## src/rtl/pwm_tone_divider.sv

```systemverilog
// Glitch-free tone/heartbeat divider: square or single-pulse output at BASE_FREQ/period,
// with new settings applied only at output-period boundaries.
module pwm_tone_divider #(
    parameter int CLK_FREQ  = 12_000_000,
    parameter int BASE_FREQ = 2400,
    parameter int PERIOD_W  = 4
) (
    input  logic                clk,
    input  logic                rst_n,
    input  logic                en,
    input  logic [PERIOD_W-1:0] period,
    input  logic                pulse_mode,
    output logic                clk_out,
    output logic                tick,
    output logic [PERIOD_W-1:0] cur_period
);

    localparam int HALF_UNIT = CLK_FREQ / (2 * BASE_FREQ);
    localparam int PRE_W     = (HALF_UNIT < 2) ? 1 : $clog2(HALF_UNIT);
    localparam logic [PRE_W-1:0] PRE_LAST = PRE_W'(HALF_UNIT - 1);

    generate
        if (HALF_UNIT < 2) begin : g_bad_half_unit
            $error("pwm_tone_divider: CLK_FREQ/(2*BASE_FREQ) must be at least 2");
        end
    endgenerate

    typedef enum logic [1:0] {
        ST_IDLE = 2'd0,
        ST_HIGH = 2'd1,
        ST_LOW  = 2'd2
    } state_t;

    state_t              state_q, state_d;
    logic [PRE_W-1:0]    pre_cnt_q, pre_cnt_d;
    logic [PERIOD_W-1:0] hcnt_q, hcnt_d;
    logic [PERIOD_W-1:0] cur_period_q, cur_period_d;
    logic                mode_q, mode_d;
    logic                clk_out_q, clk_out_d;
    logic                tick_q, tick_d;
    logic                half_tick_s;
    logic                phase_end_s;
    logic                start_ok_s;

    // State, counter and output registers.
    always_ff @(posedge clk or negedge rst_n) begin
        if (!rst_n) begin
            state_q      <= ST_IDLE;
            pre_cnt_q    <= '0;
            hcnt_q       <= '0;
            cur_period_q <= '0;
            mode_q       <= 1'b0;
            clk_out_q    <= 1'b0;
            tick_q       <= 1'b0;
        end else begin
            state_q      <= state_d;
            pre_cnt_q    <= pre_cnt_d;
            hcnt_q       <= hcnt_d;
            cur_period_q <= cur_period_d;
            mode_q       <= mode_d;
            clk_out_q    <= clk_out_d;
            tick_q       <= tick_d;
        end
    end

    // Prescaler, half-period counter and phase sequencing.
    always_comb begin
        state_d      = state_q;
        cur_period_d = cur_period_q;
        mode_d       = mode_q;
        clk_out_d    = 1'b0;
        tick_d       = 1'b0;
        start_ok_s   = en && (period != '0);
        half_tick_s  = (state_q != ST_IDLE) && (pre_cnt_q == PRE_LAST);
        phase_end_s  = half_tick_s && (hcnt_q == (cur_period_q - PERIOD_W'(1)));

        if (state_q == ST_IDLE || half_tick_s) begin
            pre_cnt_d = '0;
        end else begin
            pre_cnt_d = pre_cnt_q + PRE_W'(1);
        end

        if (state_q == ST_IDLE || phase_end_s) begin
            hcnt_d = '0;
        end else if (half_tick_s) begin
            hcnt_d = hcnt_q + PERIOD_W'(1);
        end else begin
            hcnt_d = hcnt_q;
        end

        case (state_q)
            ST_IDLE: begin
                if (start_ok_s) begin
                    state_d      = ST_HIGH;
                    cur_period_d = period;
                    mode_d       = pulse_mode;
                    tick_d       = 1'b1;
                    clk_out_d    = 1'b1;
                end else begin
                    state_d = ST_IDLE;
                end
            end
            ST_HIGH: begin
                if (phase_end_s) begin
                    state_d   = ST_LOW;
                    clk_out_d = 1'b0;
                end else begin
                    // Pulse mode keeps only the entry cycle high.
                    clk_out_d = ~mode_q;
                end
            end
            ST_LOW: begin
                if (phase_end_s) begin
                    if (start_ok_s) begin
                        state_d      = ST_HIGH;
                        cur_period_d = period;
                        mode_d       = pulse_mode;
                        tick_d       = 1'b1;
                        clk_out_d    = 1'b1;
                    end else begin
                        state_d = ST_IDLE;
                    end
                end else begin
                    state_d = ST_LOW;
                end
            end
            default: begin
                state_d = ST_IDLE;
            end
        endcase
    end

    assign clk_out    = clk_out_q;
    assign tick       = tick_q;
    assign cur_period = cur_period_q;

endmodule

```

## config.mk

```make
export PLATFORM = asap7
export DESIGN_NAME = pwm_tone_divider
export DESIGN_NICKNAME = d
export VERILOG_FILES = /design/src/rtl/pwm_tone_divider.sv
export SDC_FILE = /design/constraint.sdc
export NUM_CORES = 1
export LEC_CHECK = 0
export BUFFER_PORTS_ARGS = -buffer_cell BUFx4_ASAP7_75t_R
export CAP_MARGIN = 40
export CORE_MARGIN = 2
export CORE_UTILIZATION = 25
export CORNER = TC
export CTS_CLUSTER_DIAMETER = 15
export CTS_CLUSTER_SIZE = 14
export DETAILED_ROUTE_END_ITERATION = 8
export GPL_ROUTABILITY_DRIVEN = 0
export PLACE_DENSITY_LB_ADDON = 0.25
export SYNTH_ARGS = -nofsm -noshare
export SYNTH_HDL_FRONTEND = slang
export SYNTH_SLANG_ARGS = --single-unit
```

## constraint.sdc

```tcl
# times in ps, capacitances in fF
create_clock -name clk -period 620 [get_ports clk]
set_clock_uncertainty 5 [all_clocks]
set_input_delay 31 -clock clk [delete_from_list [all_inputs] [get_ports clk]]
set_output_delay 31 -clock clk [all_outputs]
set_load 2 [all_outputs]
```

==> impl_metrics.py, run 1 <==
metrics = {
    "outcome": {
        "status": "complete, no violations",
    },
    "global_routing": {
        "grt_pass1_vias": 1524,
        "grt_max_degree": 26,
        "grt_usage_pct": 3.19,
        "grt_pass1_wl_um": 760,
        "grt-ovfl-total": 0,
    },
    "logic_synthesis": {
        "synth_area_leader_cell": "DFFASRHQNx1",
        "yosysMostFrequentCell": "DFFASRHQNx1",
        "synth_top_area_share_pct": 40.9,
        "synthTopCellsByArea": "DFFASRHQNx1 (41%), NAND2x1 (6.4%), OA211x2 (5.5%), OR3x1 (5.3%), AND3x1 (4.2%)",
        "post_synth_xor_area_fraction_pct": 3.46,
        "synth_simple_gate_area_share_pct": 34.4,
        "synth_comb_area_leader": "simple AND/OR/NAND/NOR gates",
        "synth_compound_area_share_pct": 16.2,
        "synth_cells": 165,
        "yosys_warnings": 1,
        "synth_cell_types": 31,
        "syn_avg_cell_area_um2": 0.140,
        "synth_common_cells": "DFFASRHQNx1 (25), NAND2x1 (17), OR3x1 (14)",
        "synth_flop_cell": "DFFASRHQNx1",
        "synthAdderAreaFrac_pct": 0,
        "ys_seq_area_share_pct": 40.9,
        "ys_ff_latch": 25,
        "syn_area_um2": 23.2,
        "async_flop_share_pct": 100,
    },
    "setup_path": {
        "cp-start-kind": "register",
        "critPathArrivalTime_ps": 348,
        "cpLargestDelayFamily": "simple AND/OR/NAND/NOR gates",
        "critPathMaxStageDelay_ps": 93,
        "crit_type": "register to register",
        "path_buf_inv": 0,
        "cp_max_fo": 7,
        "path_cells": "OR5x1, OR3x1, OR3x1, OAI21x1, AND3x2",
        "crit_path_frequent_cell": "OR3x1",
        "slowest_stage": "DFFASRHQNx1",
        "crit_required_ps": 649,
        "endpoint_kind": "register",
    },
    "timing": {
        "fin_ws_ps": 302,
        "relSlewSlack_pct": 59.0,
        "fin_setup_tns_ps": 0,
        "layout_min_cycle_time_ps": 318,
        "rsz0062_at_grt": "no",
        "finalCritPeriodShare_pct": 51.3,
        "final-hold-violation-count": 0,
        "drv_slew": 0,
        "finalSetupViolations": 0,
        "worstMarginPinSlew_ps": 131,
        "fmax_ghz": 3.14,
    },
    "pwr": {
        "powerDensity_nw_per_um2": 1940,
        "ir_worst_vdd_v": 0.000597,
        "p_leak_nw": 21.1,
    },
    "place": {
        "hpwl_um": 348,
        "portBuffers": 13,
        "pre_cts_ws_ps": 308,
    },
    "clock_network": {
        "cts_buffer_depth": 2,
        "cts_buffers": 3,
        "cts_setup_buffers": 0,
        "cts_root_buf": "BUFx2",
        "clkLatencyLatePin_ps": 51,
        "clk_pin_slew_ps": 44,
        "clock-sinks": 25,
        "cts_resized": 0,
        "htreeDepth": 1,
        "cts_tree": "done",
    },
    "final_layout": {
        "syn2layout_area_growth_pct": 18.4,
        "fillers": 435,
        "fin_nets": 210,
        "regArea_um2": 9.48,
        "antenna_cells": 0,
        "multiInputGateArea_um2": 12.5,
        "layout-drive-gt1-share_pct": 27.4,
    },
    "floorplan": {
        "die-area_um2": 186,
        "die_h_um": 13.6,
        "num_io_pins": 14,
        "die-width_um": 13.6,
        "core_um2": 90.3,
        "initial_core_util_pct": 25.7,
        "rows": 35,
    },
    "hold_path": {
        "hp-class": "input pin to async pin",
    },
    "route": {
        "drt_iter0_drc": 52,
        "wirelength_um": 476,
        "vias_per_cell": 6.30,
        "num_vias": 1706,
        "drc": 0,
        "drt-pass1-iter-count": 4,
        "drtAntennaViolNets": 0,
        "wire_per_inst_um": 1.76,
    },
    "run": {
        "cap_violations": 0,
    },
}
==> worst min-delay path: cells and delay by family <==
| family | cells | cell delay (ps) |
|---|---|---|
| buf+inv | 3 | 89 |
==> cells by family after synthesis <==
family | count (synthesis)
and+or+nand+nor | 83
buffers and inverters | 19
other | 1
DFF | 25
AOI/OAI and AO/OA | 32
xor gates and xnor gates | 5
==> report_power, final <==
part           leakage (nW)  switching (mW)  internal [mW]
combinational          16.9         0.00253        0.00122
clock                 0.273          0.0144        0.00662
sequential             3.86               0         0.0285
total                  21.1          0.0170         0.0363
==> final cells by class <==
class	instances	share of cell area, %
multi-input combinational	120	45.6
tap	70	7.44
sequential	25	34.5
timing repair buffer	15	5.37
tie	25	3.99
clock buffer	4	1.06
inverter	12	1.97
==> through the flow <==
step           power, mW  utilization [%]  cell area, um^2  std cells  hold WS, ps
6_report          0.0533             30.4             27.4        271         22.5
4_1_cts           0.0542             30.4             27.4        271         21.9
3_5_place_dp      0.0332             29.9             27.0        265         40.1
3_3_place_gp      0.0332             29.9             27.0        265         39.3
5_1_grt           0.0557             30.4             27.4        271         22.9
2_1_floorplan     0.0308                -             24.2        189         4.84
==> cell usage in the layout (no fill, tap or decap), types with 7 or more instances in the layout <==
cell type / synthesis / routed
TIEHIx1: 1 / 25
DFFASRHQNx1: 25 / 25
AO21x1: 7 / 7
INVx1: 11 / 11
AND3x1: 11 / 11
OA211x2: 11 / 11
OR3x1: 14 / 14
AND2x2: 10 / 10
NAND2x1: 17 / 17
BUFx4: 0 / 13
NOR2x1: 7 / 7
==> sequential cells by signal, indices dropped and copies added, names as in the netlist <==
signal      cells
pre_cnt_q      12
cur_period      4
hcnt_q          4
state_q         2
clk_out         1
mode_q          1
tick            1
==> final timing paths <==
check | start | endpoint | slack [ps] | cells past startpoint
min in group clk | pulse_mode | mode_q$_DFFE_PN0P_ | 38 | 3
min reg2reg | hcnt_q[2]$_DFFE_PN0P_ | hcnt_q[2]$_DFFE_PN0P_ | 65 | 1
max in group asynchronous | rst_n | pre_cnt_q[9]$_DFF_PN0_ | 559 | 3
min | rst_n | cur_period[3]$_DFFE_PN0P_ | 22 | 3
max | pre_cnt_q[0]$_DFF_PN0_ | pre_cnt_q[11]$_DFF_PN0_ | 302 | 5
max reg2reg | pre_cnt_q[0]$_DFF_PN0_ | pre_cnt_q[11]$_DFF_PN0_ | 302 | 5
==> layer usage <==
layer	wire length (um)	global-route usage, %	vias to the layer above
M1	-	-	640
M2	196	7.49	978
M3	235	6.26	77
M4	34	1.04	11
M5	10	0.643	0
M6	0	0	0
M7	0	0	-
==> repair_timing <==
| action | in CTS | in global routing |
|---|---|---|
| hold buffers | 2 | 0 |
| endpoints found under the setup margin | 0 | 0 |
| hold endpoints to repair | 25 | 0 |
Note: power is estimated with default switching activity, not from simulation.
==> inputs of run 2 (changes only) <==
Clock period 620 ps to 298 ps, I/O delays scaled along.
==> run 2 against run 1 <==
Net effect: power rose by 110%; global-route usage barely moved; first-iteration DRC count rose by 25%; critical path depth did not move; non-clock buffer count rose by 18; final cell count rose by 6.6%; clock power rose by 110%; sequential share of layout area fell by 1.9 points; sequential power rose by 110%; largest cell class unchanged; largest power group unchanged.
==> impl_metrics.py, run 2 (synthesis results as in run 1) <==
metrics = {
    "place": {
        "pre_cts_ws_ps": -0.440,
        "hpwl_um": 357,
        "place_area_um2": 28.1,
        "dp.cells": 278,
        "portBuffers": 13,
    },
    "final_layout": {
        "multiInputGateArea_um2": 12.5,
        "largest_reg_flops": 12,
        "fin_cells": 289,
        "mostFrequentLayoutCells": "DFFASRHQNx1 (25), TIEHIx1 (25), NAND2x1 (17), BUFx3 (17), OR3x1 (14)",
        "layout-drive-gt1-share_pct": 33.3,
        "antenna_cells": 0,
        "fillers": 460,
        "regArea_um2": 9.48,
        "fin_nets": 228,
        "final_core_util_pct": 32.2,
        "syn2layout_area_growth_pct": 25.5,
        "top_register": "pre_cnt_q",
        "fin_area_um2": 29.1,
    },
    "floorplan": {
        "num_io_pins": 14,
        "die-area_um2": 186,
        "initial_core_util_pct": 25.7,
        "die_h_um": 13.6,
        "rows": 35,
        "core_um2": 90.3,
        "die-width_um": 13.6,
    },
    "timing": {
        "final-hold-violation-count": 0,
        "finalSetupViolations": 0,
        "rsz0062_at_grt": "no",
        "fin_setup_tns_ps": 0,
        "holdWs_ps": 5.07,
        "relSlewSlack_pct": 64.3,
        "layout_min_cycle_time_ps": 292,
        "fin_ws_ps": 5.66,
        "fmax_ghz": 3.42,
        "drv_slew": 0,
        "worstMarginPinSlew_ps": 114,
        "finalCritPeriodShare_pct": 98.1,
    },
    "pwr": {
        "ir_worst_vdd_v": 0.00157,
        "switching_share_pct": 32.0,
        "power_mw": 0.111,
        "p_leak_nw": 25.0,
        "power_switching_mw": 0.0356,
        "power_frac_comb_pct": 7.1,
        "p_int_mw": 0.0755,
        "powerDensity_nw_per_um2": 3820,
        "clkPwrFrac_pct": 39.7,
        "seqPwrFrac_pct": 53.3,
    },
    "route": {
        "drc": 0,
        "wl_m2_um": 208,
        "num_vias": 1717,
        "wl_m3_um": 239,
        "wirelength_um": 484,
        "drtAntennaViolNets": 0,
        "drt_iter0_drc": 65,
        "wire_per_inst_um": 1.67,
        "drt-pass1-iter-count": 4,
        "vias_per_cell": 5.94,
        "m4_length_um": 24,
    },
    "clock_network": {
        "cts_root_buf": "BUFx2",
        "cts_buffers": 3,
        "cts_tree": "done",
        "clk_pin_slew_ps": 43,
        "htreeDepth": 1,
        "cts_buffer_depth": 2,
        "clkLatencyLatePin_ps": 51,
        "clock-sinks": 25,
    },
    "global_routing": {
        "grt-ovfl-total": 0,
        "grt_pass1_wl_um": 769,
        "grt_max_degree": 26,
        "grt_usage_pct": 3.22,
        "grt_pass1_vias": 1593,
    },
    "setup_path": {
        "endpoint_kind": "register",
        "crit_required_ps": 343,
        "cp-start-kind": "register",
        "crit_type": "register to register",
        "critPathArrivalTime_ps": 337,
        "cp_max_fo": 8,
    },
    "hold_path": {
        "hp-class": "input pin to async pin",
    },
    "run": {
        "cap_violations": 0,
    },
    "outcome": {
        "status": "complete, no violations",
    },
}
==> run 2: cell count changes in the layout (fill, tap and decap cells not counted) <==
| cell | change |
|---|---|
| BUFx3 | +17 |
| BUFx6f | +1 |
==> run 2: layout make-up <==
type / instances / area share, %
tie cells: 25 / 3.76
repair buffers: 33 / 10.7
clock buffers: 4 / 1.00
inverters: 12 / 1.86
multi-input cells: 120 / 43.1
flip-flops and latches: 25 / 32.6
well taps: 70 / 7.02
==> run 2: worst max-delay path, stage by stage (launching register included) <==
cell         delay (ps)
DFFASRHQNx1          80
AND4x1               38
AND5x2               55
NAND2x1              25
OR5x1                50
OA211x2              38
==> run 2: path summary, 6_finish.rpt <==
kind                       slack (ps)  cells after the start                         to                    from
setup / recovery                    6                      5  cur_period[2]$_DFFE_PN0P_  pre_cnt_q[3]$_DFF_PN0_
max in group asynchronous         252                      3     pre_cnt_q[8]$_DFF_PN0_                   rst_n
min in group clk                   21                      3         mode_q$_DFFE_PN0P_              pulse_mode
setup reg to reg                    6                      5  cur_period[2]$_DFFE_PN0P_  pre_cnt_q[3]$_DFF_PN0_
hold reg to reg                    67                      1      hcnt_q[2]$_DFFE_PN0P_   hcnt_q[2]$_DFFE_PN0P_
hold / removal                      5                      3  cur_period[1]$_DFFE_PN0P_                   rst_n
==> run 2: repair_timing <==
item                                    in CTS  in global routing
setup buffers                                1                  4
endpoints found under the setup margin       5                  5
gates resized for setup                      0                  0
endpoints found under the hold margin       25                  0
cloned                                       0                  0
hold buffers                                 2                  0
==> run 2: routing by layer <==
metal	GRT usage, %	vias to the layer above	share of wire [%]
M1	-	676	-
M2	7.39	980	43
M3	6.51	52	49
M4	0.952	9	5.0
M5	0.754	0	2.5
M6	0	0	0
M7	0	-	0
==> run 2: power by group through the flow <==
stage,logic (mW),registers [mW],clock network (mW)
floorplan,0.00236,0.0616,0
finish,0.00784,0.0592,0.0441
global route,0.00849,0.0592,0.0490
global placement,0.00747,0.0616,0
CTS,0.00792,0.0592,0.0458
detailed placement,0.00749,0.0616,0
==> inputs of run 3 (changes only) <==
Settings changed: CORE_MARGIN 2 to 1.
==> run 3 against run 2 <==
Net effect: cell area down 0.50%; maximum frequency up 0.91%; non-clock buffer count down 1; first-iteration DRC count down 46%; routed wire length down 1.4%; setup slack better by 2.6 ps; clock-buffer cell count unchanged; combinational power about the same; die area down 27%.
==> impl_metrics.py, run 3 (synthesis results as in run 1) <==
metrics = {
    "place": {
        "portBuffers": 13,
        "place_area_um2": 28.3,
        "hpwl_um": 349,
    },
    "clock_network": {
        "cts_root_buf": "BUFx2",
        "clk_pin_slew_ps": 45,
        "clkLatencyLatePin_ps": 51,
        "cts_buffer_depth": 2,
        "htreeDepth": 1,
        "clock-sinks": 25,
        "cts_tree": "done",
        "cts_buffers": 3,
    },
    "pwr": {
        "power_mw": 0.111,
        "power_frac_comb_pct": 7.1,
        "seqPwrFrac_pct": 53.3,
        "clkPwrFrac_pct": 39.6,
        "p_leak_nw": 24.6,
        "powerDensity_nw_per_um2": 3840,
        "power_switching_mw": 0.0356,
        "ir_worst_vdd_v": 0.00187,
        "p_int_mw": 0.0755,
        "switching_share_pct": 32.0,
    },
    "floorplan": {
        "die-area_um2": 135,
        "die-width_um": 11.6,
        "num_io_pins": 14,
        "initial_core_util_pct": 25.7,
        "die_h_um": 11.6,
        "core_um2": 90.3,
        "rows": 35,
    },
    "final_layout": {
        "syn2layout_area_growth_pct": 24.9,
        "fin_nets": 227,
        "layout-drive-gt1-share_pct": 33.0,
        "antenna_cells": 0,
        "final_core_util_pct": 32.0,
        "top_register": "pre_cnt_q",
        "fin_area_um2": 28.9,
        "largest_reg_flops": 12,
        "mostFrequentLayoutCells": "DFFASRHQNx1 (25), TIEHIx1 (25), NAND2x1 (17), BUFx3 (17), OR3x1 (14)",
    },
    "route": {
        "num_vias": 1744,
        "drt-pass1-iter-count": 4,
        "wire_per_inst_um": 1.66,
        "drtAntennaViolNets": 0,
        "wirelength_um": 477,
        "drc": 0,
        "drt_iter0_drc": 35,
        "vias_per_cell": 6.06,
    },
    "global_routing": {
        "grt_pass1_wl_um": 776,
        "grt_max_degree": 26,
        "grt-ovfl-total": 0,
        "grt_pass1_vias": 1616,
        "grt_usage_pct": 4.39,
    },
    "setup_path": {
        "cp_max_fo": 8,
        "cp-start-kind": "register",
        "worstReg2RegStart": "pre_cnt_q[2]$_DFF_PN0_",
        "crit_required_ps": 344,
        "crit_type": "register to register",
        "critPathArrivalTime_ps": 335,
        "reg2reg_depth": 5,
        "startpoint": "pre_cnt_q[2]$_DFF_PN0_",
        "endpoint_kind": "register",
    },
    "timing": {
        "finalSetupViolations": 0,
        "relSlewSlack_pct": 64.7,
        "worstMarginPinSlew_ps": 113,
        "rsz0062_at_grt": "no",
        "layout_min_cycle_time_ps": 290,
        "fin_setup_tns_ps": 0,
        "fmax_ghz": 3.45,
        "final-hold-violation-count": 0,
        "drv_slew": 0,
        "finalCritPeriodShare_pct": 97.2,
    },
    "run": {
        "cap_violations": 0,
    },
    "outcome": {
        "status": "complete, no violations",
    },
    "hold_path": {
        "hp-class": "input pin to async pin",
    },
}
-- run 3: changes by cell type in the layout (fill, tap and decap cells not counted) --
cell    previous run  this run
BUFx6f             1         0
-- run 3: worst max-delay path: stages (launching register included) --
cell and delay [ps]:
DFFASRHQNx1 79, AND4x1 37, AND5x2 56, NAND2x1 25, OR5x1 49, OA211x2 38
-- run 3: timing repair --
action,in CTS,in global routing
hold buffers,2,0
setup buffers,0,2
endpoints found under the setup margin,0,5
hold endpoints to repair,25,0
gates resized for setup,0,0
-- run 3: area by class of cell --
class	instances	area, um^2
inverters	12	0.539
clock buffers	4	0.292
multi-input cells	120	12.5
repair buffers	32	2.96
tie cells	25	1.09
flip-flops and latches	25	9.48
well taps	70	2.04
fillers	447	61.4
-- run 3: power by group through the flow --
stage	sequential (mW)	clock (mW)	combinational, mW
after global placement	0.0616	0	0.00743
after detailed placement	0.0616	0	0.00747
after floorplan	0.0616	0	0.00236
final	0.0592	0.0440	0.00786
after CTS	0.0592	0.0449	0.00789
after global routing	0.0592	0.0473	0.00842
-- run 3: final timing paths --
path,slack [ps],endpoint
min in group clk,20,mode_q$_DFFE_PN0P_
hold reg to reg,66,hcnt_q[2]$_DFFE_PN0P_
setup / recovery,8,cur_period[1]$_DFFE_PN0P_
setup reg to reg,8,cur_period[1]$_DFFE_PN0P_
hold / removal,4,cur_period[2]$_DFFE_PN0P_
max in group asynchronous,251,pre_cnt_q[4]$_DFF_PN0_
-- run 3: through the flow --
stage	setup WS, ps	hold WS [ps]	instances
2_1_floorplan	2.40	-11.3	189
3_3_place_gp	8.36	23.8	280
3_5_place_dp	7.40	24.2	280
4_1_cts	4.38	6.83	286
5_1_grt	1.06	5.96	288
6_report	8.30	4.43	288
-- run 3: per-layer routing --
metal / global-route usage, % / routed length (um) / vias to the layer above
M7: 0 / 0 / -
M3: 9.05 / 238 / 58
M2: 10.1 / 199 / 1001
M4: 1.39 / 28 / 9
M1: - / - / 674
M5: 0.765 / 9 / 2
M6: 0 / 0 / 0
